File: src/rtl/i2s_tx_if.sv
`default_nettype none
// ============================================================================
// Module      : i2s_tx_if
// Description : Parallel stereo-pair handshake between an audio source and
//               the i2s_tx serializer (valid/ready, one pair per transfer).
// Revision    : 1.0 - initial release
// ============================================================================
interface i2s_tx_if #(
  parameter int PDATA_WIDTH = 32
);
  logic [PDATA_WIDTH-1:0] pldata_in;
  logic [PDATA_WIDTH-1:0] prdata_in;
  logic                   valid_in;
  logic                   ready_out;

  // Audio source side
  modport master (
    output pldata_in,
    output prdata_in,
    output valid_in,
    input  ready_out
  );

  // Serializer side
  modport slave (
    input  pldata_in,
    input  prdata_in,
    input  valid_in,
    output ready_out
  );
endinterface
`default_nettype wire

File: src/rtl/i2s_tx.sv
`default_nettype none
// ============================================================================
// Module      : i2s_tx
// Description : I2S transmitter. Buffers one stereo pair, serializes it MSB
//               first with the standard one-bit I2S delay, zero-pads each
//               slot and emits a silent frame plus an underrun pulse when no
//               pair is waiting at a frame boundary.
// Revision    : 1.0 - initial release
// ============================================================================
module i2s_tx #(
  parameter int PDATA_WIDTH = 32,
  parameter int SLOT_WIDTH  = 32
) (
  input  logic     sclk_in,
  input  logic     arstn_in,
  i2s_tx_if.slave  bus,
  output logic     lrck_out,
  output logic     sdata_out,
  output logic     underrun_out
);

  localparam int              c_FRAME_BITS = 2 * SLOT_WIDTH;
  localparam int              c_CW         = $clog2(c_FRAME_BITS);
  localparam int              c_PAD        = SLOT_WIDTH - PDATA_WIDTH;
  localparam logic [c_CW-1:0] c_LAST       = c_CW'(c_FRAME_BITS - 1);
  localparam logic [c_CW-1:0] c_SLOT       = c_CW'(SLOT_WIDTH);

  // A slot narrower than the sample cannot carry it without truncation
  if (SLOT_WIDTH < PDATA_WIDTH) begin : g_slot_width_check
    $error("i2s_tx: SLOT_WIDTH must be >= PDATA_WIDTH");
  end

  logic [c_CW-1:0]         r_cnt;
  logic [c_CW-1:0]         w_cnt_next;
  logic                    w_wrap;
  logic                    w_accept;
  logic                    r_hold_full;
  logic [PDATA_WIDTH-1:0]  r_hold_l;
  logic [PDATA_WIDTH-1:0]  r_hold_r;
  logic [SLOT_WIDTH-1:0]   w_slot_l;
  logic [SLOT_WIDTH-1:0]   w_slot_r;
  logic [c_FRAME_BITS-1:0] w_frame_load;
  logic [c_FRAME_BITS-1:0] r_shift;
  logic                    r_lrck;
  logic                    r_sdata;
  logic                    r_underrun;

  assign w_wrap     = (r_cnt == c_LAST);
  assign w_cnt_next = w_wrap ? '0 : r_cnt + c_CW'(1);
  assign w_accept   = bus.valid_in && !r_hold_full;

  // Sample sits in the top of its slot; the low c_PAD bits stay zero
  assign w_slot_l     = SLOT_WIDTH'(r_hold_l) << c_PAD;
  assign w_slot_r     = SLOT_WIDTH'(r_hold_r) << c_PAD;
  assign w_frame_load = r_hold_full ? {w_slot_l, w_slot_r} : '0;

  assign bus.ready_out = !r_hold_full;
  assign lrck_out      = r_lrck;
  assign sdata_out     = r_sdata;
  assign underrun_out  = r_underrun;

  // Frame position counter and word select, lrck tracks the counter value
  always_ff @(posedge sclk_in or negedge arstn_in) begin
    if (!arstn_in) begin
      r_cnt  <= '0;
      r_lrck <= 1'b0;
    end else begin
      r_cnt  <= w_cnt_next;
      r_lrck <= (w_cnt_next >= c_SLOT);
    end
  end

  // Frame shifter: MSB of the shifter is frame bit r_cnt, registered out one
  // cycle later, which yields the I2S one-bit delay across the wrap as well
  always_ff @(posedge sclk_in or negedge arstn_in) begin
    if (!arstn_in) begin
      r_shift <= '0;
      r_sdata <= 1'b0;
    end else begin
      r_sdata <= r_shift[c_FRAME_BITS-1];
      if (w_wrap) begin
        r_shift <= w_frame_load;
      end else begin
        r_shift <= {r_shift[c_FRAME_BITS-2:0], 1'b0};
      end
    end
  end

  // One-entry holding register; a pair accepted on an empty wrap edge waits
  // for the next frame rather than bypassing into the current one
  always_ff @(posedge sclk_in or negedge arstn_in) begin
    if (!arstn_in) begin
      r_hold_full <= 1'b0;
      r_hold_l    <= '0;
      r_hold_r    <= '0;
    end else begin
      if (w_accept) begin
        r_hold_l <= bus.pldata_in;
        r_hold_r <= bus.prdata_in;
      end
      if (w_wrap && r_hold_full) begin
        r_hold_full <= 1'b0;
      end else if (w_accept) begin
        r_hold_full <= 1'b1;
      end
    end
  end

  // Underrun pulse for the cycle after a wrap edge that found no pair
  always_ff @(posedge sclk_in or negedge arstn_in) begin
    if (!arstn_in) begin
      r_underrun <= 1'b0;
    end else begin
      r_underrun <= w_wrap && !r_hold_full;
    end
  end

endmodule
`default_nettype wire
File: src/flat_wrapper.sv
// flat-port wrapper written by rule: the top's interface ports become plain ports
module i2s_tx_flat 
#(
  parameter int PDATA_WIDTH = 32,
  parameter int SLOT_WIDTH  = 32
)
  (sclk_in, arstn_in, lrck_out, sdata_out, underrun_out, bus_pldata_in, bus_prdata_in, bus_valid_in, bus_ready_out);
  i2s_tx_if #(.PDATA_WIDTH(PDATA_WIDTH)) bus_i ();
  input  logic sclk_in;
  input  logic arstn_in;
  output logic lrck_out;
  output logic sdata_out;
  output logic underrun_out;
  input wire logic [$bits(bus_i.pldata_in)-1:0] bus_pldata_in;
  input wire logic [$bits(bus_i.prdata_in)-1:0] bus_prdata_in;
  input wire logic [$bits(bus_i.valid_in)-1:0] bus_valid_in;
  output wire logic [$bits(bus_i.ready_out)-1:0] bus_ready_out;
  assign bus_i.pldata_in = bus_pldata_in;
  assign bus_i.prdata_in = bus_prdata_in;
  assign bus_i.valid_in = bus_valid_in;
  assign bus_ready_out = bus_i.ready_out;
  i2s_tx #(.PDATA_WIDTH(PDATA_WIDTH), .SLOT_WIDTH(SLOT_WIDTH)) u_core (.sclk_in(sclk_in), .arstn_in(arstn_in), .bus(bus_i), .lrck_out(lrck_out), .sdata_out(sdata_out), .underrun_out(underrun_out));
endmodule
File: config.mk
export PLATFORM = ihp-sg13g2
export DESIGN_NAME = i2s_tx_flat
export DESIGN_NICKNAME = d
export VERILOG_FILES = /design/src/rtl/i2s_tx_if.sv /design/src/rtl/i2s_tx.sv /design/src/flat_wrapper.sv
export SDC_FILE = /design/constraint.sdc
export NUM_CORES = 1
export LEC_CHECK = 0
export ABC_AREA = 1
export BUFFER_PORTS_ARGS = -buffer_cell sg13g2_buf_1
export CAP_MARGIN = 10
export CORE_ASPECT_RATIO = 1.25
export CORE_UTILIZATION = 45
export DETAILED_ROUTE_END_ITERATION = 7
export GPL_TIMING_DRIVEN = 0
export PLACE_DENSITY = 0.72
export SLEW_MARGIN = 25
export SYNTH_ARGS = -nofsm -noshare
export SYNTH_HDL_FRONTEND = slang
export SYNTH_SLANG_ARGS = --single-unit
File: constraint.sdc
create_clock -name sclk_in -period 1.2 [get_ports sclk_in]
set_input_delay 0.18 -clock sclk_in [delete_from_list [all_inputs] [get_ports sclk_in]]
set_output_delay 0.18 -clock sclk_in [all_outputs]
set_load 0.05 [all_outputs]
File: ihp-sg13g2_excerpts/config.mk
# Some lines of ihp-sg13g2/config.mk
# A value set with ?= is a default, which the design's own settings replace.
export DONT_USE_CELLS += \
sg13g2_lgcp_1 \
sg13g2_sighold \
sg13g2_slgcp_1 \
sg13g2_dfrbp_2
export IO_PLACER_V ?= Metal2
export IO_PLACER_H ?= Metal3
export CORE_MARGIN ?= 17.5
export PLACE_DENSITY ?= 0.65
export MIN_ROUTING_LAYER    ?= Metal2
export MAX_ROUTING_LAYER    ?= Metal5
File: ihp-sg13g2_excerpts/tech.lef
# Some lines of ihp-sg13g2/lef/sg13g2_tech.lef
LAYER Metal2
  TYPE ROUTING ;
  DIRECTION VERTICAL ;
  PITCH 0.48 ;
  WIDTH 0.20 ;
END Metal2
LAYER Metal3
  TYPE ROUTING ;
  DIRECTION HORIZONTAL ;
  PITCH 0.42 ;
  WIDTH 0.20 ;
END Metal3
LAYER Metal4
  TYPE ROUTING ;
  DIRECTION VERTICAL ;
  PITCH 0.48 ;
  WIDTH 0.20 ;
END Metal4
LAYER Metal5
  TYPE ROUTING ;
  DIRECTION HORIZONTAL ;
  PITCH 0.42 ;
  WIDTH 0.20 ;
END Metal5
# Some lines of ihp-sg13g2/lef/sg13g2_stdcell.lef
SITE CoreSite
  CLASS CORE ;
  SIZE 0.48 BY 3.78 ;
END CoreSite
File: ihp-sg13g2_excerpts/setRC.tcl
# Some lines of ihp-sg13g2/setRC.tcl
# Resistance in kohm and capacitance in pF, per um of wire. Final timing uses extracted values instead.
set_layer_rc -layer Metal2 -resistance 2.53519E-03 -capacitance 1.69121E-04
set_layer_rc -layer Metal3 -resistance 1.54329E-03 -capacitance 1.82832E-04
set_layer_rc -layer Metal4 -resistance 6.31424E-04 -capacitance 1.66454E-04
set_layer_rc -layer Metal5 -resistance 6.84051E-04 -capacitance 8.57431E-05
set_wire_rc -signal -resistance 2.07259E-03 -capacitance 1.73072E-04
set_wire_rc -clock -resistance 2.48603E-03 -capacitance 1.44812E-04
File: ihp-sg13g2_excerpts/cells.lib
/* Excerpt of the cell library that the flow read, with its values unchanged. Cells: for some kinds
   of gate, the type with the most total area after synthesis of the first run. Some cells of the
   worst setup path after synthesis of the first run are included. Some of that path's arcs have
   their delay table, with only the index points near the path's slews and loads. Where several
   tables fit an arc's edges, the slowest sets its delay; tables that set no delay on this path are
   left out. Other cells, attributes and tables are omitted. */
/* ihp-sg13g2/lib/sg13g2_stdcell_typ_1p20V_25C.lib */
library (sg13g2_stdcell_typ_1p20V_25C) {
  delay_model : table_lookup;
  capacitive_load_unit (1,pf);
  leakage_power_unit : "1pW";
  time_unit : "1ns";
  voltage_unit : "1V";
  input_threshold_pct_fall : 50;
  input_threshold_pct_rise : 50;
  nom_temperature : 25;
  nom_voltage : 1.2;
  output_threshold_pct_fall : 50;
  output_threshold_pct_rise : 50;
  slew_lower_threshold_pct_fall : 20;
  slew_lower_threshold_pct_rise : 20;
  slew_upper_threshold_pct_fall : 80;
  slew_upper_threshold_pct_rise : 80;
  operating_conditions (sg13g2_stdcell_typ_1p20V_25C) {
    process : 1;
    temperature : 25;
    voltage : 1.2;
  }
  lu_table_template (TIMING_DELAY_7x7ds1) {
    variable_1 : input_net_transition;
    variable_2 : total_output_net_capacitance;
  }
  cell (sg13g2_buf_1) {
    area : 7.2576;
    cell_leakage_power : 110.317;
    pin (X) {
      direction : "output";
      function : "A";
      timing () {
        related_pin : "A";
        timing_sense : positive_unate;
        timing_type : combinational;
        cell_rise (TIMING_DELAY_7x7ds1) {
          index_1 ("0.0186, 0.0966");
          index_2 ("0.039, 0.0648");
          values ( \
            "0.158891, 0.230819", \
            "0.192875, 0.26469" \
          );
        }
      }
    }
    pin (A) {
      direction : "input";
      capacitance : 0.00226339;
    }
  }
  cell (sg13g2_buf_2) {
    area : 9.072;
    pin (X) {
      direction : "output";
      function : "A";
      timing () {
        related_pin : "A";
        timing_sense : positive_unate;
        timing_type : combinational;
        cell_rise (TIMING_DELAY_7x7ds1) {
          index_1 ("0.0186, 0.0966");
          index_2 ("0.001, 0.0468, 0.078");
          values ( \
            "0.0560683, 0.126202, 0.169967", \
            "0.0935084, 0.164723, 0.20844" \
          );
        }
      }
    }
    pin (A) {
      direction : "input";
      capacitance : 0.00261926;
    }
  }
  cell (sg13g2_dfrbpq_1) {
    area : 48.9888;
    cell_leakage_power : 510.516;
    pin (Q) {
      direction : "output";
      function : "IQ";
      timing () {
        related_pin : "CLK";
        timing_sense : non_unate;
        timing_type : rising_edge;
        cell_rise (TIMING_DELAY_7x7ds1) {
          index_1 ("0.0186, 0.0966");
          index_2 ("0.001, 0.0234");
          values ( \
            "0.156312, 0.221556", \
            "0.193883, 0.259702" \
          );
        }
      }
    }
    pin (CLK) {
      direction : "input";
      capacitance : 0.00276968;
    }
    pin (D) {
      direction : "input";
      capacitance : 0.00141962;
    }
    pin (RESET_B) {
      direction : "input";
      capacitance : 0.00508666;
    }
    ff (IQ,IQN) {
      clear : "RESET_B'";
      clocked_on : "CLK";
      next_state : "D";
    }
  }
  cell (sg13g2_inv_1) {
    area : 5.4432;
    pin (Y) {
      direction : "output";
      function : "!(A)";
      timing () {
        related_pin : "A";
        timing_sense : negative_unate;
        timing_type : combinational;
        cell_fall (TIMING_DELAY_7x7ds1) {
          index_1 ("0.0186, 0.0966, 0.174");
          index_2 ("0.0234, 0.039, 0.0648, 0.108");
          values ( \
            "0.0721482, 0.106608, 0.163526, 0.258838", \
            "0.11785, 0.155482, 0.21366, 0.309006", \
            "0.151895, 0.196172, 0.259858, 0.357974" \
          );
        }
      }
    }
    pin (A) {
      direction : "input";
      capacitance : 0.00286745;
    }
  }
  cell (sg13g2_mux2_1) {
    area : 18.144;
    cell_leakage_power : 246.339;
    pin (X) {
      direction : "output";
      function : "(!S*A0)+(S*A1)";
      timing () {
        related_pin : "S";
        timing_sense : negative_unate;
        timing_type : combinational;
        when : "(A0 * !A1)";
        cell_fall (TIMING_DELAY_7x7ds1) {
          index_1 ("0.174, 0.3294");
          index_2 ("0.001, 0.0234, 0.039");
          values ( \
            "0.193266, 0.259153, 0.295551", \
            "0.223782, 0.289763, 0.326061" \
          );
        }
      }
    }
    pin (A0) {
      direction : "input";
      capacitance : 0.00278055;
    }
    pin (A1) {
      direction : "input";
      capacitance : 0.00288461;
    }
    pin (S) {
      direction : "input";
      capacitance : 0.00505031;
    }
  }
  cell (sg13g2_nand2_1) {
    area : 7.2576;
    cell_leakage_power : 81.2456;
    pin (Y) {
      direction : "output";
      function : "!(A*B)";
      timing () {
        related_pin : "A";
        timing_sense : negative_unate;
        timing_type : combinational;
        cell_rise (TIMING_DELAY_7x7ds1) {
          index_1 ("0.174, 0.3294");
          index_2 ("0.001, 0.0234, 0.039");
          values ( \
            "0.0541793, 0.163308, 0.213434", \
            "0.0673349, 0.215685, 0.278617" \
          );
        }
      }
    }
    pin (A) {
      direction : "input";
      capacitance : 0.00288593;
    }
    pin (B) {
      direction : "input";
      capacitance : 0.00297812;
    }
  }
}
The excerpt's cells in the synthesized netlist of the first run
instances and area
  cell type         number  area of all instances (um^2)
  dfrbpq_1          137     6711.5
  mux2_1            63      1143.1
  nand2_1           130     943.5
  buf_1             23      166.9
  buf_2             12      108.9
  inv_1             5       27.2
  other types (10)  76      823.7
  total             446     9924.8

Cell delays on the worst setup path before layout of the first run
OpenSTA, ideal clock, no wires.

launch
  path type = register to register
  launch clock arrival = 0.0000 ns

arc by arc
  cell type  timing arc  edges       input slew (ns)  fanout  output load (pF)  arc delay (ns)
  dfrbpq_1   CLK->Q      rise->rise  0.0000           3       0.0075            0.1663
  inv_1      A->Y        rise->fall  0.0421           3       0.0559            0.1589
  nand2_1    A->Y        fall->rise  0.1740           3       0.0072            0.0846
  buf_2      A->X        rise->rise  0.0678           10      0.0398            0.1396
  buf_1      A->X        rise->rise  0.0909           10      0.0510            0.2237
  mux2_1     S->X        rise->fall  0.2150           1       0.0014            0.2026

at the end point
  arrival time = 0.9757 ns
  data required time = 1.0783 ns
  slack = 0.1026 ns

==> parameters.txt, run 1 <==
Parameter                              Value

Synthesis
  Number of flip-flops and latches in the synthesized netlist ... around 140
  Warning count from the yosys run ... 1
  Cell variety after synth ... 16
  Avg Cell Area, Syn ... between 20 and 25 um^2
  Leading cell types by total area after synthesis ... dfrbpq_1 68%, mux2_1 12%, nand2_1 9.5%, nand4_1 6.9%, buf_1 1.7%
  Post-Synthesis Cell Area ... 9920 um^2
  Post-synthesis cell type with the largest combined area ... dfrbpq_1
  Cell count after synthesis ... roughly 450
  Post-Syn Nets ... a little over 500
  Fraction of synthesized cell area taken by the top area cell type ... 0.676
  Sequential fraction of the synthesis area ... 0.676

Drt
  Wire length per cell after detailed routing ... approximately 27 um
  Detailed-router iteration count before antenna repair ... 5
  Post-DRT Antenna Nets ... 0
  Via Count ... ~4,000
  Number of remaining DRC errors ... 0
  Drt first-iter violations ... around 240
  Vias/cell ... just under 6
  Total length of routed wires ... around 18 mm

Power
  Sequential power share ... 0.515
  Part of the total power dissipated in the clock network ... 0.467
  Combinational share of power ... 0.017
  Internal portion of total power ... between 0.01 and 0.015 W
  Switching power share of the total ... 0.144
  Power per Cell Area ... between 800 and 900 nW/um^2
  Total net switching power ... 0.00172 W
  IR Drop Worst-Case VDD ... between 0.007 and 0.008 V
  Leakage component of the power ... between 600 and 700 nW

Timing
  Relative slew slack ... 0.900
  Pins Over Slew Limit ... 0
  Setup slack after layout ... roughly 0.027 ns
  Final worst clock skew ... 0.00814 ns
  Final clock period utilization by the worst path ... 0.978
  Tightest Pin Transition ... 0.251 ns
  Number of setup violations in the final report ... 0
  Shortest period the worst path allows ... 1.17 ns
  RSZ-0062 raised after global routing ... yes
  Pins over their fanout limit ... 1
  Aggregate negative setup slack ... 0 ns
  Highest Clock Rate ... 0.852 GHz
  Hold Slack ... between 0.01 and 0.015 ns
  Final hold violation count ... 0

Hold path
  Worst Hold Endpoint ... u_core.r_hold_r[25]$_DFFE_PN0P_
  Cells on Worst Hold Path ... 2
  Hold Crit Class ... in -> reg
  Hold Crit Start ... bus_prdata_in[25]

GRT
  Overall track demand over capacity in global routing ... 0.0755
  Number of global-route vias before repair ... between 4,000 and 5,000
  Total congestion overflow after global routing ... 0
  Number of antenna violations at the first check in global routing ... 0
  Global-route wire length before repair ... 28.8 mm
  Largest net degree at the start of global routing ... 17

Critical path
  Depth of the most critical reg-to-reg path ... 8
  Crit-path cells ... nand3_1 -> nor3_2 -> buf_2 -> buf_8 -> buf_2 -> buf_4 -> nand4_1 -> nand2_1
  Endpoint required time on the critical path ... around 1.4 ns
  Family with the most delay on the worst path ... buffers and inverters
  Capturing element type of the critical path ... flop
  Crit-path max FO ... 8
  Data arrival time at the worst-slack endpoint ... about 1.4 ns
  Largest incremental delay on the critical path ... between 0.15 and 0.2 ns
  Library cell contributing the largest single delay on the critical path ... dfrbpq_2
  Worst flop-to-flop path startpoint ... u_core.r_cnt[0]$_DFF_PN0_
  Kind of critical path ... reg -> reg
  Register-to-Register Setup Slack ... roughly 0.027 ns
  Startpoint type of the worst setup path ... flop
  Most frequent cell on the critical path ... buf_2
  Sum of buffers and inverters on the critical path ... 4
  Reg-to-reg critical path endpoint ... u_core.r_shift[39]$_DFF_PN0_

CTS
  Max Root-Sink Buffers ... 3
  Clock tree from TritonCTS ... done
  Master cell of the clock root buffer ... buf_8
  Clock network latency to the later pin of the worst-skew pair ... about 0.36 ns
  Clock edge transition at the registers on the reported setup and hold paths ... about 0.030 ns
  Number of clock sinks ... 137
  Total CTS buffers ... 49
  H-Tree Level Count ... 5

Cells and area
  Fraction of layout cells with a size suffix above 1 ... 0.138
  Area added between synthesis and finish ... 34.7%
  Total number of nets in the final design ... 739
  # diodes ... 0
  Non-filler instance count after layout ... just under 700
  Fillers ... roughly 990

Floorplan
  Area of the die ... about 34,000 um^2
  I/O Pins ... a little over 70
  FP Rows ... 43
  Starting density of the core ... 0.461
  DIE WIDTH ... ~170 um
  Die Span Y ... around 200 um
  Well-tap cell count ... 0
  Core Box Area ... roughly 22,000 um^2

Status
  Failing checks ... max-fanout violations
  Result of the run ... complete, but fails checks

Placement
  Count of input and output buffers ... 70
  Placement-stage worst setup slack ... -0.310 ns
  RD Place Congestion ... between 0.5 and 0.6
  Final HPWL DP ... about 13 mm
  Post-Place Cells ... roughly 570

Job
  Max-cap violations ... 0
## cells in the mapped netlist
cell / instances
inv_1: 5
nor2b_1: 2
xor2_1: 2
nand4_1: 63
nand2_1: 130
o21ai_1: 1
nor2_1: 2
xnor2_1: 1
nor3_2: 1
buf_2: 12
dfrbpq_1: 137
mux2_1: 63
buf_1: 23
nand3_1: 1
a21oi_1: 2
nor3_1: 1
## cell type report
type / count / area (um^2) / area share
clock inverter: 9 / 49.0 / 0.00367
clock buffer: 49 / 1500 / 0.113
sequential: 137 / 6720 / 0.502
buffer: 35 / 316 / 0.0236
inverter: 5 / 29.0 / 0.00217
multi-input combinational: 269 / 2920 / 0.218
timing repair buffer: 175 / 1830 / 0.137
## stage by stage
step / utilization / cell area (um^2) / total power [W]
global route: 0.621 / 13400 / 0.0122
finish: 0.621 / 13400 / 0.0120
floorplan: - / 9920 / 0.00621
detailed placement: 0.504 / 10800 / 0.00634
CTS: 0.608 / 13100 / 0.0120
global placement: 0.484 / 10400 / 0.00636
## flip-flops by register name (all words and copies together), names as in the netlist
| name | flops |
|---|---|
| u_core.sdata_out | 1 |
| u_core.r_hold_l | 32 |
| u_core.r_hold_full | 1 |
| u_core.r_cnt | 6 |
| u_core.r_hold_r | 32 |
| u_core.r_shift | 64 |
| u_core.underrun_out | 1 |
## layout by cell type, fill, tap and decap left out, drive strengths merged
cell type,netlist,routed
nand3,1,1
dfrbpq,137,137
nor2,2,2
o21ai,1,1
dlygate4sd3,0,39
xnor2,1,1
buf,35,220
nor3,2,2
inv,5,14
nor2b,2,2
xor2,2,2
nand2,130,130
mux2,63,63
nand4,63,63
a21oi,2,2
## power groups by stage
stage,combinational (W),sequential [W],clock (W)
3_3_place_gp,0.000103,0.00626,0
2_1_floorplan,0.0000000396,0.00621,0
4_1_cts,0.000194,0.00616,0.00564
6_report,0.000206,0.00616,0.00559
5_1_grt,0.000224,0.00616,0.00585
3_5_place_dp,0.000129,0.00621,0
## cell families (layout without fill, tap and decap cells)
family	after synthesis	count (layout)	synth area share
xor+xnor	3	3	0.00439
buf+inv	40	273	0.0305
flops	137	137	0.676
simple gates	200	200	0.171
compound gates	3	3	0.00274
mux	63	63	0.115
## how the worst max path moves through the flow
stage               cells after the start                         endpoint                      startpoint
floorplan                               5  u_core.r_hold_l[24]$_DFFE_PN0P_  u_core.r_hold_full$_DFFE_PN0P_
global placement                        1        u_core.r_cnt[1]$_DFF_PN0_                        arstn_in
detailed placement                      8     u_core.r_shift[31]$_DFF_PN0_       u_core.r_cnt[0]$_DFF_PN0_
CTS                                     7  u_core.r_hold_r[16]$_DFFE_PN0P_  u_core.r_hold_full$_DFFE_PN0P_
global route                            9     u_core.r_shift[26]$_DFF_PN0_       u_core.r_cnt[0]$_DFF_PN0_
finish                                  8     u_core.r_shift[39]$_DFF_PN0_       u_core.r_cnt[0]$_DFF_PN0_
## layer usage
layer	GRT usage	vias up	routed length (um)	part of all wire
Metal3	0.113	72	7690	0.42
Metal1	-	2116	-	-
Metal2	0.200	1856	10300	0.56
Metal4	0	0	453	0.025
Metal5	0	-	0	0
## timing repair
action	4_1_cts	5_1_grt
hold endpoints to repair	33	6
hold buffers	33	6
pin swaps	2	4
endpoints found under the setup margin	83	83
resized for setup	34	25
setup buffers	3	5
(Power assumes the default switching activity.)
==> run 2: changes to the inputs <==
Settings changed: CORE_ASPECT_RATIO 1.25 to 0.75, CORE_UTILIZATION 45 to 47, PLACE_DENSITY 0.72 to 0.74.
==> parameters.txt, run 2 (same netlist as run 1, synthesis figures left out) <==
Parameter                              Value

Status
  Result of the run ... complete, but fails checks
  Failing checks ... max-fanout violations

GRT
  Global-route wire length before repair ... 30.4 mm
  Number of global-route vias before repair ... ~4,500
  Largest net degree at the start of global routing ... 17
  Overall track demand over capacity in global routing ... 0.0812
  Number of antenna violations at the first check in global routing ... 0
  Total congestion overflow after global routing ... 0

CTS
  H-Tree Level Count ... 5
  Clock tree from TritonCTS ... done
  Clock edge transition at the registers on the reported setup and hold paths ... approximately 0.030 ns
  Max Root-Sink Buffers ... 3
  Master cell of the clock root buffer ... buf_8
  Number of clock sinks ... between 100 and 150
  Clock network latency to the later pin of the worst-skew pair ... around 0.37 ns
  Total CTS buffers ... 49

Cells and area
  Post-route cell area ... between 10,000 and 15,000 um^2
  # diodes ... 0
  Commonest non-fill, non-tap cell in the layout ... dfrbpq_1
  Reg with most FFs ... u_core.r_shift
  Commonest cells after routing, fill and taps aside ... 135 x dfrbpq_1, 130 x buf_1, 128 x nand2_1, 63 x nand4_1, 63 x mux2_1
  Non-filler instance count after layout ... 689
  Fraction of layout cells with a size suffix above 1 ... 0.136
  Share of the core filled with cells in the final layout ... 0.671
  Biggest registers after layout ... u_core.r_shift x64, u_core.r_hold_l x32, u_core.r_hold_r x32
  Total number of nets in the final design ... between 700 and 800
  Max FFs per register ... 64
  Fillers ... between 800 and 900
  Area added between synthesis and finish ... 36.9%

Hold path
  Hold Crit Class ... in -> reg

Drt
  Wire length on Metal3 ... about 8.4 mm
  Drt first-iter violations ... between 150 and 200
  Via Count ... between 4,000 and 5,000
  Vias/cell ... about 6
  Length of routed Metal4 wiring ... 430 um
  Wire length per cell after detailed routing ... 28.1 um
  Detailed-router iteration count before antenna repair ... 4
  Number of remaining DRC errors ... 0
  Post-DRT Antenna Nets ... 0
  Length of routed wiring on Metal2 ... approximately 10 mm
  Total length of routed wires ... 19.4 mm

Floorplan
  Die Span Y ... around 160 um
  Area of the die ... roughly 33,000 um^2
  FP Rows ... 32
  Core Box Area ... between 20,000 and 25,000 um^2
  I/O Pins ... 71
  Starting density of the core ... 0.490
  DIE WIDTH ... ~200 um
  Well-tap cell count ... 0

Critical path
  Sum of buffers and inverters on the critical path ... 4
  Crit-path cells ... nand3_1 -> nor3_2 -> nand2_2 -> buf_8 -> buf_8 -> buf_2 -> buf_4 -> nand2_1 -> nand2_2
  Data arrival time at the worst-slack endpoint ... 1.42 ns
  Crit-path max FO ... 8
  Endpoint required time on the critical path ... approximately 1.5 ns
  Startpoint type of the worst setup path ... flop
  Kind of critical path ... reg -> reg
  Family with the most delay on the worst path ... simple AND/OR/NAND/NOR gates
  Library cell contributing the largest single delay on the critical path ... dfrbpq_2
  Largest incremental delay on the critical path ... ~0.20 ns
  Capturing element type of the critical path ... flop

Power
  Total net switching power ... approximately 0.0018 W
  Internal portion of total power ... ~0.010 W
  IR Drop Worst-Case VDD ... roughly 0.013 V
  Sequential power share ... 0.513
  Switching power share of the total ... 0.146
  Combinational share of power ... 0.019
  Power per Cell Area ... 885 nW/um^2
  Leakage component of the power ... around 550 nW
  Part of the total power dissipated in the clock network ... 0.469

Timing
  Number of setup violations in the final report ... 0
  Pins over their fanout limit ... 1
  Final hold violation count ... 0
  Final clock period utilization by the worst path ... 0.975
  RSZ-0062 raised after global routing ... yes
  Relative slew slack ... 0.899
  Aggregate negative setup slack ... 0 ns
  Tightest Pin Transition ... ~0.25 ns
  Final worst clock skew ... 0.0110 ns
  Shortest period the worst path allows ... ~1.2 ns
  Highest Clock Rate ... around 0.85 GHz
  Pins Over Slew Limit ... 0

Job
  Max-cap violations ... 0

Placement
  Final HPWL DP ... approximately 13 mm
  Count of input and output buffers ... 70
  RD Place Congestion ... between 0.4 and 0.5
  Cell area after placement ... 10,800 um^2
  Post-Place Cells ... around 570
## run 2: repair_timing
item,4_1_cts,5_1_grt
setup endpoints to repair,84,82
hold endpoints to repair,40,10
gates resized for setup,40,25
hold buffers,40,10
pin swaps,3,5
setup buffers,6,4
## run 2: area by class of cell
class / count / area (um^2) / share of cell area
clock buffers: 49 / 1500 / 0.111
clock inverters: 9 / 49.0 / 0.00361
repair buffers: 186 / 2070 / 0.152
inverters: 5 / 27.2 / 0.00200
multi-input cells: 269 / 2920 / 0.215
flip-flops and latches: 137 / 6720 / 0.494
plain buffers: 34 / 303 / 0.0223
## run 2: metrics by stage
stage               hold WS [ns]  power [W]  setup WS [ns]
floorplan                  0.184    0.00621          0.103
global placement           0.198    0.00636          -2.31
finish                    0.0119     0.0120         0.0297
global route            -0.00175     0.0123        -0.0190
CTS                     0.000311     0.0120        0.00342
detailed placement         0.198    0.00634         -0.347
## run 2: power by group through the flow
stage	clock, W	sequential (W)	combinational [W]
2_1_floorplan	0	0.00621	0.0000000396
3_3_place_gp	0	0.00626	0.000104
4_1_cts	0.00564	0.00616	0.000206
5_1_grt	0.00588	0.00616	0.000244
3_5_place_dp	0	0.00621	0.000126
6_report	0.00563	0.00616	0.000224
## run 2: worst paths after layout
kind,start,endpoint,slack [ns],cells after the start
worst max-delay path,u_core.r_cnt[0]$_DFF_PN0_,u_core.r_shift[40]$_DFF_PN0_,0.03,9
worst min-delay path,bus_prdata_in[16],u_core.r_hold_r[16]$_DFFE_PN0P_,0.01,2
worst max register to register,u_core.r_cnt[0]$_DFF_PN0_,u_core.r_shift[40]$_DFF_PN0_,0.03,9
worst min register to register,u_core.r_shift[63]$_DFF_PN0_,u_core.sdata_out$_DFF_PN0_,0.20,0
max in group asynchronous,arstn_in,u_core.r_shift[10]$_DFF_PN0_,0.21,5
min in group asynchronous,arstn_in,u_core.r_shift[53]$_DFF_PN0_,0.31,3
## run 2: routing by layer
layer   vias to the layer above  global-route usage  share of wire
Metal3                       74               0.124           0.44
Metal2                     1952               0.210           0.54
Metal5                        -                   0              0
Metal4                        0            0.000690          0.022
Metal1                     2135                   -              -
